### src/rtl/pad_pkg.sv
// Shared definitions for the SNES pad reader and the player FSM that
// consumes input_data: button positions, serial bit order, state encoding.
package pad_pkg;

  // Bit positions in the 10-bit input_data bus (active-high buttons)
  localparam int BTN_B      = 9;
  localparam int BTN_RIGHT  = 8;
  localparam int BTN_LEFT   = 7;
  localparam int BTN_DOWN   = 6;
  localparam int BTN_UP     = 5;
  localparam int BTN_A      = 4;
  localparam int BTN_Y      = 3;
  localparam int BTN_X      = 2;
  localparam int BTN_START  = 1;
  localparam int BTN_SELECT = 0;

  // Order in which the pad shifts its buttons out (bit 0 first)
  localparam int SER_B      = 0;
  localparam int SER_Y      = 1;
  localparam int SER_SELECT = 2;
  localparam int SER_START  = 3;
  localparam int SER_UP     = 4;
  localparam int SER_DOWN   = 5;
  localparam int SER_LEFT   = 6;
  localparam int SER_RIGHT  = 7;
  localparam int SER_A      = 8;
  localparam int SER_X      = 9;
  localparam int SER_L      = 10;
  localparam int SER_R      = 11;

  typedef enum logic [2:0] {
    ST_IDLE   = 3'd0,
    ST_LATCH  = 3'd1,
    ST_SETTLE = 3'd2,
    ST_CLK_LO = 3'd3,
    ST_CLK_HI = 3'd4,
    ST_COMMIT = 3'd5
  } pad_state_t;

  // Reorder the first ten serial bits (1 = pressed) onto the input_data
  // layout; an opposing direction pair pressed together cancels out.
  function automatic logic [9:0] map_buttons(input logic [9:0] raw);
    logic [9:0] btn;
    btn             = 10'd0;
    btn[BTN_B]      = raw[SER_B];
    btn[BTN_A]      = raw[SER_A];
    btn[BTN_Y]      = raw[SER_Y];
    btn[BTN_X]      = raw[SER_X];
    btn[BTN_START]  = raw[SER_START];
    btn[BTN_SELECT] = raw[SER_SELECT];
    btn[BTN_UP]     = raw[SER_UP]    & ~raw[SER_DOWN];
    btn[BTN_DOWN]   = raw[SER_DOWN]  & ~raw[SER_UP];
    btn[BTN_LEFT]   = raw[SER_LEFT]  & ~raw[SER_RIGHT];
    btn[BTN_RIGHT]  = raw[SER_RIGHT] & ~raw[SER_LEFT];
    return btn;
  endfunction

endpackage

### src/rtl/pad_phase_timer.sv
// Loadable down-counter timing the latch, settle and half-period phases.
// tc is registered and is high on the last cycle of a loaded phase.
module pad_phase_timer #(
  parameter int unsigned WIDTH = 9
) (
  input  logic             clk,
  input  logic             reset,
  input  logic             load,
  input  logic [WIDTH-1:0] load_value,
  output logic             tc
);

  logic [WIDTH-1:0] count_r;

  // Count down from the loaded value, holding at zero; tc tracks count==0
  always_ff @(posedge clk) begin
    if (!reset) begin
      count_r <= '0;
      tc      <= 1'b0;
    end else if (load) begin
      count_r <= load_value;
      tc      <= (load_value == '0);
    end else if (count_r != '0) begin
      count_r <= count_r - WIDTH'(1);
      tc      <= (count_r == WIDTH'(1));
    end else begin
      count_r <= count_r;
      tc      <= 1'b1;
    end
  end

endmodule

### src/rtl/snes_pad_reader.sv
// Scans a SNES-style serial pad once per frame and presents the sanitised
// buttons as a level vector that only changes on the commit cycle.
module snes_pad_reader #(
  parameter int unsigned HALF_CYCLES = 75,
  parameter int unsigned NUM_BITS    = 12
) (
  input  logic       clk,
  input  logic       reset,
  input  logic       frame_end,
  input  logic       pad_data,
  output logic       pad_latch,
  output logic       pad_clk,
  output logic [9:0] input_data,
  output logic       data_valid,
  output logic       pad_present
);
  import pad_pkg::*;

  localparam int unsigned   TW         = $clog2(4 * HALF_CYCLES + 1);
  localparam logic [TW-1:0] LATCH_LOAD = TW'(4 * HALF_CYCLES - 1);
  localparam logic [TW-1:0] HALF_LOAD  = TW'(HALF_CYCLES - 1);
  localparam logic [3:0]    LAST_BIT   = 4'(NUM_BITS - 1);

  pad_state_t          state_r;
  logic [3:0]          bit_cnt_r;
  logic [NUM_BITS-1:0] shift_r;
  logic [1:0]          sync_r;
  logic                load_s;
  logic [TW-1:0]       load_value_s;
  logic                tc_s;
  logic [NUM_BITS-1:0] raw_s;
  logic                all_pressed_s;

  assign raw_s         = ~shift_r;
  assign all_pressed_s = &raw_s;

  pad_phase_timer #(.WIDTH(TW)) u_timer (
    .clk        (clk),
    .reset      (reset),
    .load       (load_s),
    .load_value (load_value_s),
    .tc         (tc_s)
  );

  // Two-flop synchroniser on the asynchronous pad data line (idles high)
  always_ff @(posedge clk) begin
    if (!reset) begin
      sync_r <= 2'b11;
    end else begin
      sync_r <= {sync_r[0], pad_data};
    end
  end

  // Reload the phase timer on scan start and at every timed phase boundary
  always_comb begin
    load_s       = 1'b0;
    load_value_s = HALF_LOAD;
    case (state_r)
      ST_IDLE: begin
        load_s       = frame_end;
        load_value_s = LATCH_LOAD;
      end
      ST_LATCH, ST_SETTLE, ST_CLK_LO, ST_CLK_HI: begin
        load_s       = tc_s;
        load_value_s = HALF_LOAD;
      end
      default: begin
        load_s       = 1'b0;
        load_value_s = HALF_LOAD;
      end
    endcase
  end

  // Scan sequencer: latch, settle, clock pulses, then a one-cycle commit
  always_ff @(posedge clk) begin
    if (!reset) begin
      state_r     <= ST_IDLE;
      pad_latch   <= 1'b0;
      pad_clk     <= 1'b1;
      input_data  <= 10'd0;
      data_valid  <= 1'b0;
      pad_present <= 1'b0;
      bit_cnt_r   <= 4'd0;
      shift_r     <= '0;
    end else begin
      data_valid <= 1'b0;
      case (state_r)
        ST_IDLE: begin
          pad_latch <= 1'b0;
          pad_clk   <= 1'b1;
          if (frame_end) begin
            state_r   <= ST_LATCH;
            pad_latch <= 1'b1;
            bit_cnt_r <= 4'd0;
          end
        end
        ST_LATCH: begin
          if (tc_s) begin
            state_r   <= ST_SETTLE;
            pad_latch <= 1'b0;
          end
        end
        ST_SETTLE: begin
          if (tc_s) begin
            shift_r   <= {sync_r[1], shift_r[NUM_BITS-1:1]};
            bit_cnt_r <= 4'd1;
            state_r   <= ST_CLK_LO;
            pad_clk   <= 1'b0;
          end
        end
        ST_CLK_LO: begin
          if (tc_s) begin
            state_r <= ST_CLK_HI;
            pad_clk <= 1'b1;
          end
        end
        ST_CLK_HI: begin
          if (tc_s) begin
            shift_r <= {sync_r[1], shift_r[NUM_BITS-1:1]};
            if (bit_cnt_r == LAST_BIT) begin
              state_r <= ST_COMMIT;
            end else begin
              bit_cnt_r <= bit_cnt_r + 4'd1;
              state_r   <= ST_CLK_LO;
              pad_clk   <= 1'b0;
            end
          end
        end
        ST_COMMIT: begin
          // Every bit reading pressed means the line is stuck low: no pad
          if (all_pressed_s) begin
            input_data  <= 10'd0;
            pad_present <= 1'b0;
          end else begin
            input_data  <= map_buttons(raw_s[9:0]);
            pad_present <= 1'b1;
          end
          data_valid <= 1'b1;
          state_r    <= ST_IDLE;
        end
        default: begin
          state_r   <= ST_IDLE;
          pad_latch <= 1'b0;
          pad_clk   <= 1'b1;
        end
      endcase
    end
  end

endmodule

### config.mk
export PLATFORM = asap7
export DESIGN_NAME = snes_pad_reader
export DESIGN_NICKNAME = d
export VERILOG_FILES = /design/src/rtl/pad_pkg.sv /design/src/rtl/pad_phase_timer.sv /design/src/rtl/snes_pad_reader.sv
export SDC_FILE = /design/constraint.sdc
export NUM_CORES = 1
export LEC_CHECK = 0
export BUFFER_PORTS_ARGS = -buffer_cell BUFx2_ASAP7_75t_R
export CAP_MARGIN = 30
export CORE_UTILIZATION = 40
export CORNER = WC
export CTS_BUF_LIST = BUFx8_ASAP7_75t_R
export DETAILED_ROUTE_END_ITERATION = 7
export PLACE_DENSITY = 0.57
export SLEW_MARGIN = 40
export SYNTH_ARGS = -nofsm -noshare
export SYNTH_HDL_FRONTEND = slang
export SYNTH_SLANG_ARGS = --single-unit
### constraint.sdc
# times in ps, capacitances in fF
create_clock -name clk -period 740 [get_ports clk]
set_input_delay 148 -clock clk [delete_from_list [all_inputs] [get_ports clk]]
set_output_delay 148 -clock clk [all_outputs]
set_load 1 [all_outputs]
==> run_results.csv, run 1 <==
group,metric,value,unit
logic_synthesis,yosys.area.top_type,"DFFHQNx1",
worst_setup_path,critPathKind,"flop to flop",
worst_setup_path,end_kind,"flop",
sta,hold_slack,66.2,ps
outcome,status,"finished, final reports clean",
drt,vias,1939,
worst_setup_path,worstPathCellList,"INVx2 > AND2x2 > OA211x2 > NAND2x1 > OA211x2",
layout,areaGrowthSynthToFinish,0.856,%
placement,place_congestion,0.511,
grt,grt_pass1_wl,794,um
worst_setup_path,crit_cells,5,
power_and_ir_drop,leakagePower,417,nW
power_and_ir_drop,seqPwrFrac,0.421,
clocking,h-tree-depth,2,
logic_synthesis,async_flop_share,0,
clocking,clock_sinks,45,
floorplan,dieWidth,11.2,um
floorplan,die-area,126,um^2
placement,detailed_place.area,33.2,um^2
clocking,root_buffer,"BUFx8",
clocking,cts_max_path_buffers,2,
logic_synthesis,synth_common_cells,"DFFHQNx1 (45), INVx1 (36), NAND2x1 (19), OA211x2 (19), BUFx6f (18)",
layout,fin_cells,313,
drt,wl_m3,223,um
logic_synthesis,synth_area_leaders,"DFFHQNx1 (39%), BUFx6f (7.7%), OA211x2 (6.5%), NAND2x1 (4.9%), INVx1 (4.6%)",
worst_setup_path,crit_buf_inv,1,
power_and_ir_drop,ir_drop,1.25,mV
worst_setup_path,worst-path-max-fanout,24,
logic_synthesis,ys_seq_area_frac,0.385,
logic_synthesis,syn_avg_cell_area,0.134,um^2
layout,diodes,0,
power_and_ir_drop,p_per_area,6590,nW/um^2
power_and_ir_drop,pwr-share-comb,0.402,
logic_synthesis,syn_inst,255,
floorplan,io_pins,18,
clocking,worstSkewPairLatency,70,ps
clocking,postCtsSetupBuffers,0,
worst_setup_path,critical-path-max-stage-delay,155,ps
grt,grt_usage,0.0482,
clocking,cts_tree,"built",
layout,drive_gt1_frac,0.352,
logic_synthesis,ys_warn_count,1,
power_and_ir_drop,swShare,0.347,
drt,finalWirelength,481,um
worst_setup_path,cp_data_arrival_time,496,ps
logic_synthesis,yosys.area.top_type_share,0.385,
clocking,clk_pin_slew_worst_paths,27,ps
layout,nFillCells,420,
floorplan,initial_core_util,0.416,
worst_setup_path,reg2reg_depth,5,
sta,min_period_over_period,0.604,
floorplan,dieHeight,11.2,um
sta,drv_slew,0,
placement,dp_hpwl,345,um
worst_setup_path,endpoint,"shift_r[9]",
logic_synthesis,ys_types,38,
layout,regArea,13.1,um^2
drt,via_per_inst,6.19,
drt,firstDrtPassIters,2,
logic_synthesis,syn_area,34.1,um^2
grt,grt_overflow,0,
placement,dp_slack,249,ps
worst_setup_path,cp_top_family,"flip-flops",
logic_synthesis,synth_fp_nets,259,
sta,tns,0,ps
floorplan,fp.coreArea,81.8,um^2
sta,setup_slack,293,ps
sta,hold_viol,0,
layout,postLayoutCoreUtil,0.420,
layout,finish.net_count,250,
sta,final-setup-viol-count,0,
drt,m4WireLength,28,um
hold_path,hp-class,"flop to flop",
sta,max_freq,2240,MHz
floorplan,rows,33,
layout,multi_input_area,15.1,um^2
worst_setup_path,cpMostUsedCell,"OA211x2",
drt,drt_iter0_drc,71,
logic_synthesis,ys.flop_type,"DFFHQNx1",
drt,wl_m2,220,um
sta,min_period,447,ps
power_and_ir_drop,clkPwrFrac,0.177,
power_and_ir_drop,power,0.226,mW
worst_setup_path,r2r_slack,293,ps
grt,grt_start_max_net_pins,32,
clocking,numCtsBuffers,5,
flow_run,cap_viol_max_count,0,
grt,grt_pass1_vias,1792,
clocking,post_cts_resized,0,
sta,tightest_slew,182,ps
logic_synthesis,synth.most_common_cell,"DFFHQNx1",
sta,fin_skew,3.94,ps
worst_setup_path,r2r-end,"shift_r[9]",
drt,wire_per_inst,1.54,um
power_and_ir_drop,cellInternalPower,0.147,mW
worst_setup_path,cp.required,789,ps
worst_setup_path,reg2reg_from,"state_r[1]",
worst_setup_path,worstSetupStartpoint,"state_r[1]",
placement,numPortBuffers,17,
layout,final_area,34.4,um^2
drt,antenna_left,0,
logic_synthesis,synth.ff_latch_count,45,
worst_setup_path,worstSetupStartpointType,"flop",
placement,dpl.cell_count,305,
worst_setup_path,cp_slowest_cell,"DFFHQNx1",
sta,max_slew_margin,0.432,
sta,rsz0062_at_grt,"no",
clocking,cts_hold_buf,0,
drt,drc,0,
power_and_ir_drop,power.switching,0.0785,mW
==> worst min path at each step <==
stage               startpoint        end  slack, ps  depth (start not counted)
floorplan            sync_r[0]  sync_r[1]         67                          1
global placement     sync_r[0]  sync_r[1]         67                          1
detailed placement   sync_r[0]  sync_r[1]         68                          1
CTS                  sync_r[0]  sync_r[1]         66                          1
global route         sync_r[0]  sync_r[1]         68                          1
finish               sync_r[0]  sync_r[1]         66                          1
==> cell usage in the layout (no fill, tap or decap), types with 2 or more instances in the layout <==
cell,n
OAI21x1,2
BUFx8,5
AND5x2,2
AND4x1,8
AND3x1,8
DFFHQNx1,45
OR3x1,4
AO22x2,6
NAND2x1,19
INVx2,4
AOI21x1,3
AND4x2,2
OA21x2,12
INVx1,36
OA211x2,19
AND2x2,8
OR2x2,2
BUFx2,17
AO21x1,11
XNOR2x2,2
AO32x1,5
AOI211x1,5
NOR2x1,8
==> power groups by stage <==
stage	sequential, mW	clock (mW)	combinational [mW]
floorplan	0.0899	0	0.103
global placement	0.0976	0	0.0911
detailed placement	0.0974	0	0.0909
CTS	0.0953	0.0406	0.0913
global route	0.0965	0.0422	0.0953
finish	0.0952	0.0402	0.0910
==> layout make-up <==
class | instances | share of cell area
clock inverter | 3 | 0.00764
sequential | 45 | 0.382
timing repair buffer | 17 | 0.0361
multi-input combinational | 137 | 0.440
inverter | 40 | 0.0531
tap | 66 | 0.0560
clock buffer | 5 | 0.0255
==> cell families (layout without fill, tap and decap cells) <==
kind of cell    after synthesis  after routing  synth area share
flops                        45             45             0.385
simple gates                 68             68             0.201
compound gates               65             65             0.223
xor+xnor                      4              4            0.0193
buf+inv                      73             65             0.171
==> worst reg2reg max path, stage delays in order (launching register included) <==
cell and delay, ps:
DFFHQNx1 155, INVx2 48, AND2x2 44, OA211x2 101
NAND2x1 37, OA211x2 43
==> state kept, by name, summed over array words and instances, names as in the netlist <==
register         cells
state_r              3
shift_r             12
bit_cnt_r            4
pad_present          1
u_timer.tc           1
input_data          10
pad_latch            1
data_valid           1
sync_r               2
u_timer.count_r      9
pad_clk              1
==> per-layer routing <==
metal / part of all wire / up-vias / GRT usage
M1: - / 824 / -
M2: 0.46 / 1050 / 0.113
M3: 0.46 / 54 / 0.0916
M4: 0.058 / 11 / 0.0174
M5: 0.019 / 0 / 0.0131
M6: 0 / 0 / 0
M7: 0 / - / 0
Note: power is estimated with default switching activity, not from simulation.
==> run 2, diff against run 1 <==
--- a/config.mk
+++ b/config.mk
@@ -11,7 +11,7 @@
 export CORNER = WC
 export CTS_BUF_LIST = BUFx8_ASAP7_75t_R
 export DETAILED_ROUTE_END_ITERATION = 7
-export PLACE_DENSITY = 0.57
+export PLACE_DENSITY = 0.59
 export SLEW_MARGIN = 40
 export SYNTH_ARGS = -nofsm -noshare
 export SYNTH_HDL_FRONTEND = slang
==> constraint.sdc (replaced) <==
# times in ps, capacitances in fF
create_clock -name clk -period 380 [get_ports clk]
set_input_delay 76 -clock clk [delete_from_list [all_inputs] [get_ports clk]]
set_output_delay 76 -clock clk [all_outputs]
set_load 1 [all_outputs]
==> run 2 against run 1 <==
Critical path depth unchanged. Combinational power increased by 130%. Design area is 5.7% higher. Worst setup slack worse by 280 ps. Global-route usage up 0.53 points. Sequential power increased by 79%. Die area unchanged. First-iteration DRC count shrank 34%. Hold slack got worse by 24 ps. Largest power group is now combinational cells. Highest routed layer unchanged.
==> run_results.csv, run 2 (synthesized netlist as in run 1, its figures left out) <==
group,metric,value,unit
sta,hold_viol,0,
layout,final_common_cell,"DFFHQNx1",
drt,via_per_inst,6.28,
drt,drc,0,
worst_setup_path,worstSetupStartpointType,"flop",
sta,rsz0062_at_grt,"no",
drt,finalWirelength,524,um
floorplan,io_pins,18,
floorplan,die-area,126,um^2
layout,max_flop_register,"shift_r",
worst_setup_path,critPathKind,"flop to flop",
sta,final-setup-viol-count,0,
power_and_ir_drop,leakagePower,453,nW
worst_setup_path,cp_data_arrival_time,414,ps
grt,grt_usage,0.0535,
clocking,worstSkewPairLatency,69,ps
sta,hold_slack,42.2,ps
floorplan,dieHeight,11.2,um
placement,detailed_place.area,34.8,um^2
clocking,clock_sinks,45,
layout,postLayoutCoreUtil,0.444,
grt,grt_start_max_net_pins,15,
hold_path,hp-class,"input pin to flop",
worst_setup_path,worst-path-max-fanout,12,
sta,min_period,363,ps
layout,reg_top3,"shift_r x12, input_data x10, u_timer.count_r x9",
drt,vias,2103,
grt,grt_pass1_wl,875,um
floorplan,rows,33,
layout,finish.net_count,272,
layout,largest_reg_flops,12,
grt,grt_pass1_vias,1965,
clocking,cts_hold_buf,0,
sta,max_slew_margin,0.628,
flow_run,cap_viol_max_count,0,
layout,final_cell_mix,"DFFHQNx1 (45), INVx1 (36), BUFx2 (35)",
drt,m4WireLength,40,um
layout,areaGrowthSynthToFinish,6.59,%
power_and_ir_drop,p_per_area,12900,nW/um^2
floorplan,fp.coreArea,81.8,um^2
clocking,root_buffer,"BUFx8",
sta,fin_skew,3.33,ps
clocking,cts_max_path_buffers,2,
floorplan,dieWidth,11.2,um
clocking,h-tree-depth,2,
drt,wl_m2,233,um
outcome,status,"finished, final reports clean",
clocking,numCtsBuffers,5,
drt,antenna_left,0,
placement,numPortBuffers,17,
drt,wire_per_inst,1.56,um
power_and_ir_drop,ir_drop,3.24,mV
sta,drv_slew,0,
worst_setup_path,end_kind,"flop",
layout,diodes,0,
layout,drive_gt1_frac,0.405,
sta,min_period_over_period,0.956,
placement,dpl.cell_count,325,
drt,firstDrtPassIters,3,
clocking,cts_tree,"built",
placement,dp_hpwl,381,um
floorplan,initial_core_util,0.416,
drt,drt_iter0_drc,47,
drt,wl_m3,240,um
sta,tightest_slew,119,ps
grt,grt_overflow,0,
placement,place_congestion,0.545,
layout,fin_cells,335,
layout,final_area,36.3,um^2
sta,max_freq,2750,MHz
clocking,clk_pin_slew_worst_paths,26,ps
layout,nFillCells,415,
worst_setup_path,cp.required,430,ps
[run 2: area by class of cell]
cell class / instances / area (um^2) / area share
clock buffer: 7 / 1.22 / 0.0337
clock inverter: 1 / 0.117 / 0.00321
inverter: 40 / 1.82 / 0.0502
multi-input combinational: 138 / 15.2 / 0.419
sequential: 45 / 13.1 / 0.361
tap: 66 / 1.92 / 0.0530
timing repair buffer: 38 / 2.87 / 0.0791
[run 2: worst paths after layout]
kind | depth (start not counted) | start | endpoint | slack, ps
hold reg to reg | 1 | sync_r[0] | sync_r[1] | 68
setup reg to reg | 5 | state_r[2] | shift_r[3] | 17
setup / recovery | 5 | state_r[2] | shift_r[3] | 17
hold / removal | 2 | pad_data | sync_r[0] | 42
[run 2: report_power, final]
part           leakage, nW  internal [mW]  switching (mW)
registers              120          0.152          0.0180
clock network         25.2         0.0505          0.0375
logic                  308          0.110           0.101
[run 2: worst max-delay path, stage by stage, from the launching register on]
cell      delay (ps)
DFFHQNx1         109
INVx3             35
AND2x4            41
OA211x2           86
NAND2x1           29
OA211x2           42
[run 2: stage by stage]
| step | power (mW) | worst slack (ps) | setup TNS, ps |
|---|---|---|---|
| after floorplan | 0.375 | 1.89 | 0 |
| after global placement | 0.383 | -0.929 | -0.929 |
| after detailed placement | 0.383 | -4.11 | -40.9 |
| after CTS | 0.470 | 5.30 | 0 |
| after global routing | 0.486 | 5.61 | 0 |
| final | 0.469 | 16.7 | 0 |
[run 2: repair_timing]
item	4_1_cts	5_1_grt
pin swaps	0	1
setup buffers	0	1
gates cloned	1	0
gates resized for setup	0	0
endpoints found under the setup margin	12	1
[run 2: metal layers]
layer  track usage  part of all wire  up-vias
M1               -                 -      872
M2           0.129              0.44     1144
M3          0.0991              0.46       76
M4          0.0210             0.076       11
M5          0.0131             0.017        0
M6               0                 0        0
M7               0                 0        -
==> run 3, diff against run 2 <==
--- a/config.mk
+++ b/config.mk
@@ -11,7 +11,7 @@
 export CORNER = WC
 export CTS_BUF_LIST = BUFx8_ASAP7_75t_R
 export DETAILED_ROUTE_END_ITERATION = 7
-export PLACE_DENSITY = 0.59
+export PLACE_DENSITY = 0.57
 export SLEW_MARGIN = 40
 export SYNTH_ARGS = -nofsm -noshare
 export SYNTH_HDL_FRONTEND = slang
==> constraint.sdc (replaced) <==
# times in ps, capacitances in fF
create_clock -name clk -period 430 [get_ports clk]
set_input_delay 86 -clock clk [delete_from_list [all_inputs] [get_ports clk]]
set_output_delay 86 -clock clk [all_outputs]
set_load 1 [all_outputs]
==> run 3 against run 2 <==
Wire length fell by 5.2%. Combinational power is 22% lower. Critical path type unchanged. Largest cell class unchanged. Critical path depth stayed put. Clock power fell by 25%. Sequential share of layout area increased by 1.7 points. Via count down 5.0%. Register-to-register slack improved by 9 ps. Global-route usage is 0.28 points lower. First-iteration DRC count increased to 2.9 times the previous value. Non-clock buffer count shrank 16. Total power shrank 17%. Final cell count decreased by 5.1%.
==> run_results.csv, run 3 (synthesized netlist as in run 1, its figures left out) <==
group,metric,value,unit
outcome,status,"finished, final reports clean",
sta,drv_slew,0,
grt,grt_pass1_vias,1827,
floorplan,initial_core_util,0.416,
clocking,root_buffer,"BUFx8",
sta,final-setup-viol-count,0,
drt,vias,1998,
grt,grt_overflow,0,
drt,wire_per_inst,1.56,um
worst_setup_path,worstSetupStartpointType,"flop",
hold_path,hp-class,"input pin to flop",
drt,finalWirelength,497,um
worst_setup_path,worst-path-max-fanout,24,
power_and_ir_drop,ir_drop,2.74,mV
drt,drc,0,
power_and_ir_drop,leakagePower,422,nW
worst_setup_path,critical-path-max-stage-delay,120,ps
grt,grt_pass1_wl,832,um
sta,hold_viol,0,
clocking,cts_tree,"built",
clocking,cts_max_path_buffers,2,
sta,min_period_over_period,0.941,
layout,final_cell_mix,"DFFHQNx1 (45), INVx1 (36), BUFx2 (21)",
clocking,cts_hold_buf,0,
placement,numPortBuffers,17,
placement,detailed_place.area,33.6,um^2
floorplan,rows,33,
layout,largest_reg_flops,12,
worst_setup_path,end_kind,"flop",
drt,antenna_left,0,
sta,tns,0,ps
drt,firstDrtPassIters,3,
floorplan,fp.coreArea,81.8,um^2
sta,max_freq,2470,MHz
placement,dpl.cell_count,310,
grt,grt_usage,0.0507,
layout,finish.net_count,255,
floorplan,io_pins,18,
hold_path,hold_depth,2,
floorplan,dieHeight,11.2,um
worst_setup_path,crit_cells,5,
sta,min_period,405,ps
worst_setup_path,critPathKind,"flop to flop",
placement,place_congestion,0.542,
sta,rsz0062_at_grt,"no",
clocking,clk_pin_slew_worst_paths,25,ps
worst_setup_path,worstPathCellList,"INVx3 > AND2x4 > OA211x2 > NAND2x1 > OA211x2",
drt,drt_iter0_drc,134,
worst_setup_path,cp_slowest_cell,"DFFHQNx1",
grt,grt_start_max_net_pins,25,
flow_run,cap_viol_max_count,0,
clocking,postCtsSetupBuffers,0,
worst_setup_path,reg2reg_depth,5,
clocking,clock_sinks,45,
power_and_ir_drop,power,0.390,mW
worst_setup_path,crit_buf_inv,1,
sta,fin_skew,3.65,ps
clocking,h-tree-depth,2,
clocking,numCtsBuffers,5,
layout,fin_cells,318,
drt,via_per_inst,6.28,
layout,max_flop_register,"shift_r",
floorplan,dieWidth,11.2,um
power_and_ir_drop,p_per_area,11200,nW/um^2
clocking,worstSkewPairLatency,69,ps
worst_setup_path,cp_data_arrival_time,454,ps
layout,final_common_cell,"DFFHQNx1",
sta,max_slew_margin,0.514,
worst_setup_path,cpMostUsedCell,"OA211x2",
layout,drive_gt1_frac,0.365,
worst_setup_path,cp.required,480,ps
placement,dp_hpwl,357,um
worst_setup_path,cp_top_family,"compound AO/OA/AOI/OAI gates",
layout,reg_top3,"shift_r x12, input_data x10, u_timer.count_r x9",
layout,postLayoutCoreUtil,0.424,
layout,final_area,34.7,um^2
sta,tightest_slew,155,ps
floorplan,die-area,126,um^2
layout,areaGrowthSynthToFinish,1.80,%
layout,diodes,0,
clocking,post_cts_resized,0,
## run 3: path summary, 6_finish.rpt
kind | from | end | slack [ps]
setup / recovery | state_r[2] | shift_r[7] | 25
hold / removal | pad_data | sync_r[0] | 52
setup reg to reg | state_r[2] | shift_r[7] | 25
hold reg to reg | sync_r[0] | sync_r[1] | 68
## run 3: through the flow
stage	worst slack, ps	hold slack, ps
final	25.3	52.4
after global routing	13.9	49.9
after floorplan	51.9	67.4
after global placement	28.0	67.7
after detailed placement	30.0	67.8
after CTS	30.7	51.7
## run 3: worst reg2reg max path: cells and delay by family (launching register included)
family	cells	stage delay [ps]
AO/OA/AOI/OAI	2	144
buffers and inverters	1	40
flip-flops	1	120
AND/OR/NAND/NOR	2	82
## run 3: layer usage
| layer | share of wire | wire, um | track usage |
|---|---|---|---|
| M7 | 0 | 0 | 0 |
| M5 | 0.016 | 8 | 0.0117 |
| M6 | 0 | 0 | 0 |
| M2 | 0.45 | 223 | 0.122 |
| M3 | 0.46 | 229 | 0.0938 |
| M4 | 0.072 | 36 | 0.0203 |
## run 3: layout make-up
type	instances	area (um^2)
fillers	425	47.1
well taps	66	1.92
multi-input cells	137	15.1
flip-flops and latches	45	13.1
inverters	40	1.82
repair buffers	22	1.62
clock inverters	3	0.204
clock buffers	5	0.875
## run 3: where the power goes
group | switching (mW) | internal (mW)
sequential | 0.0237 | 0.134
combinational | 0.0770 | 0.0881
clock | 0.0332 | 0.0330
total | 0.134 | 0.255
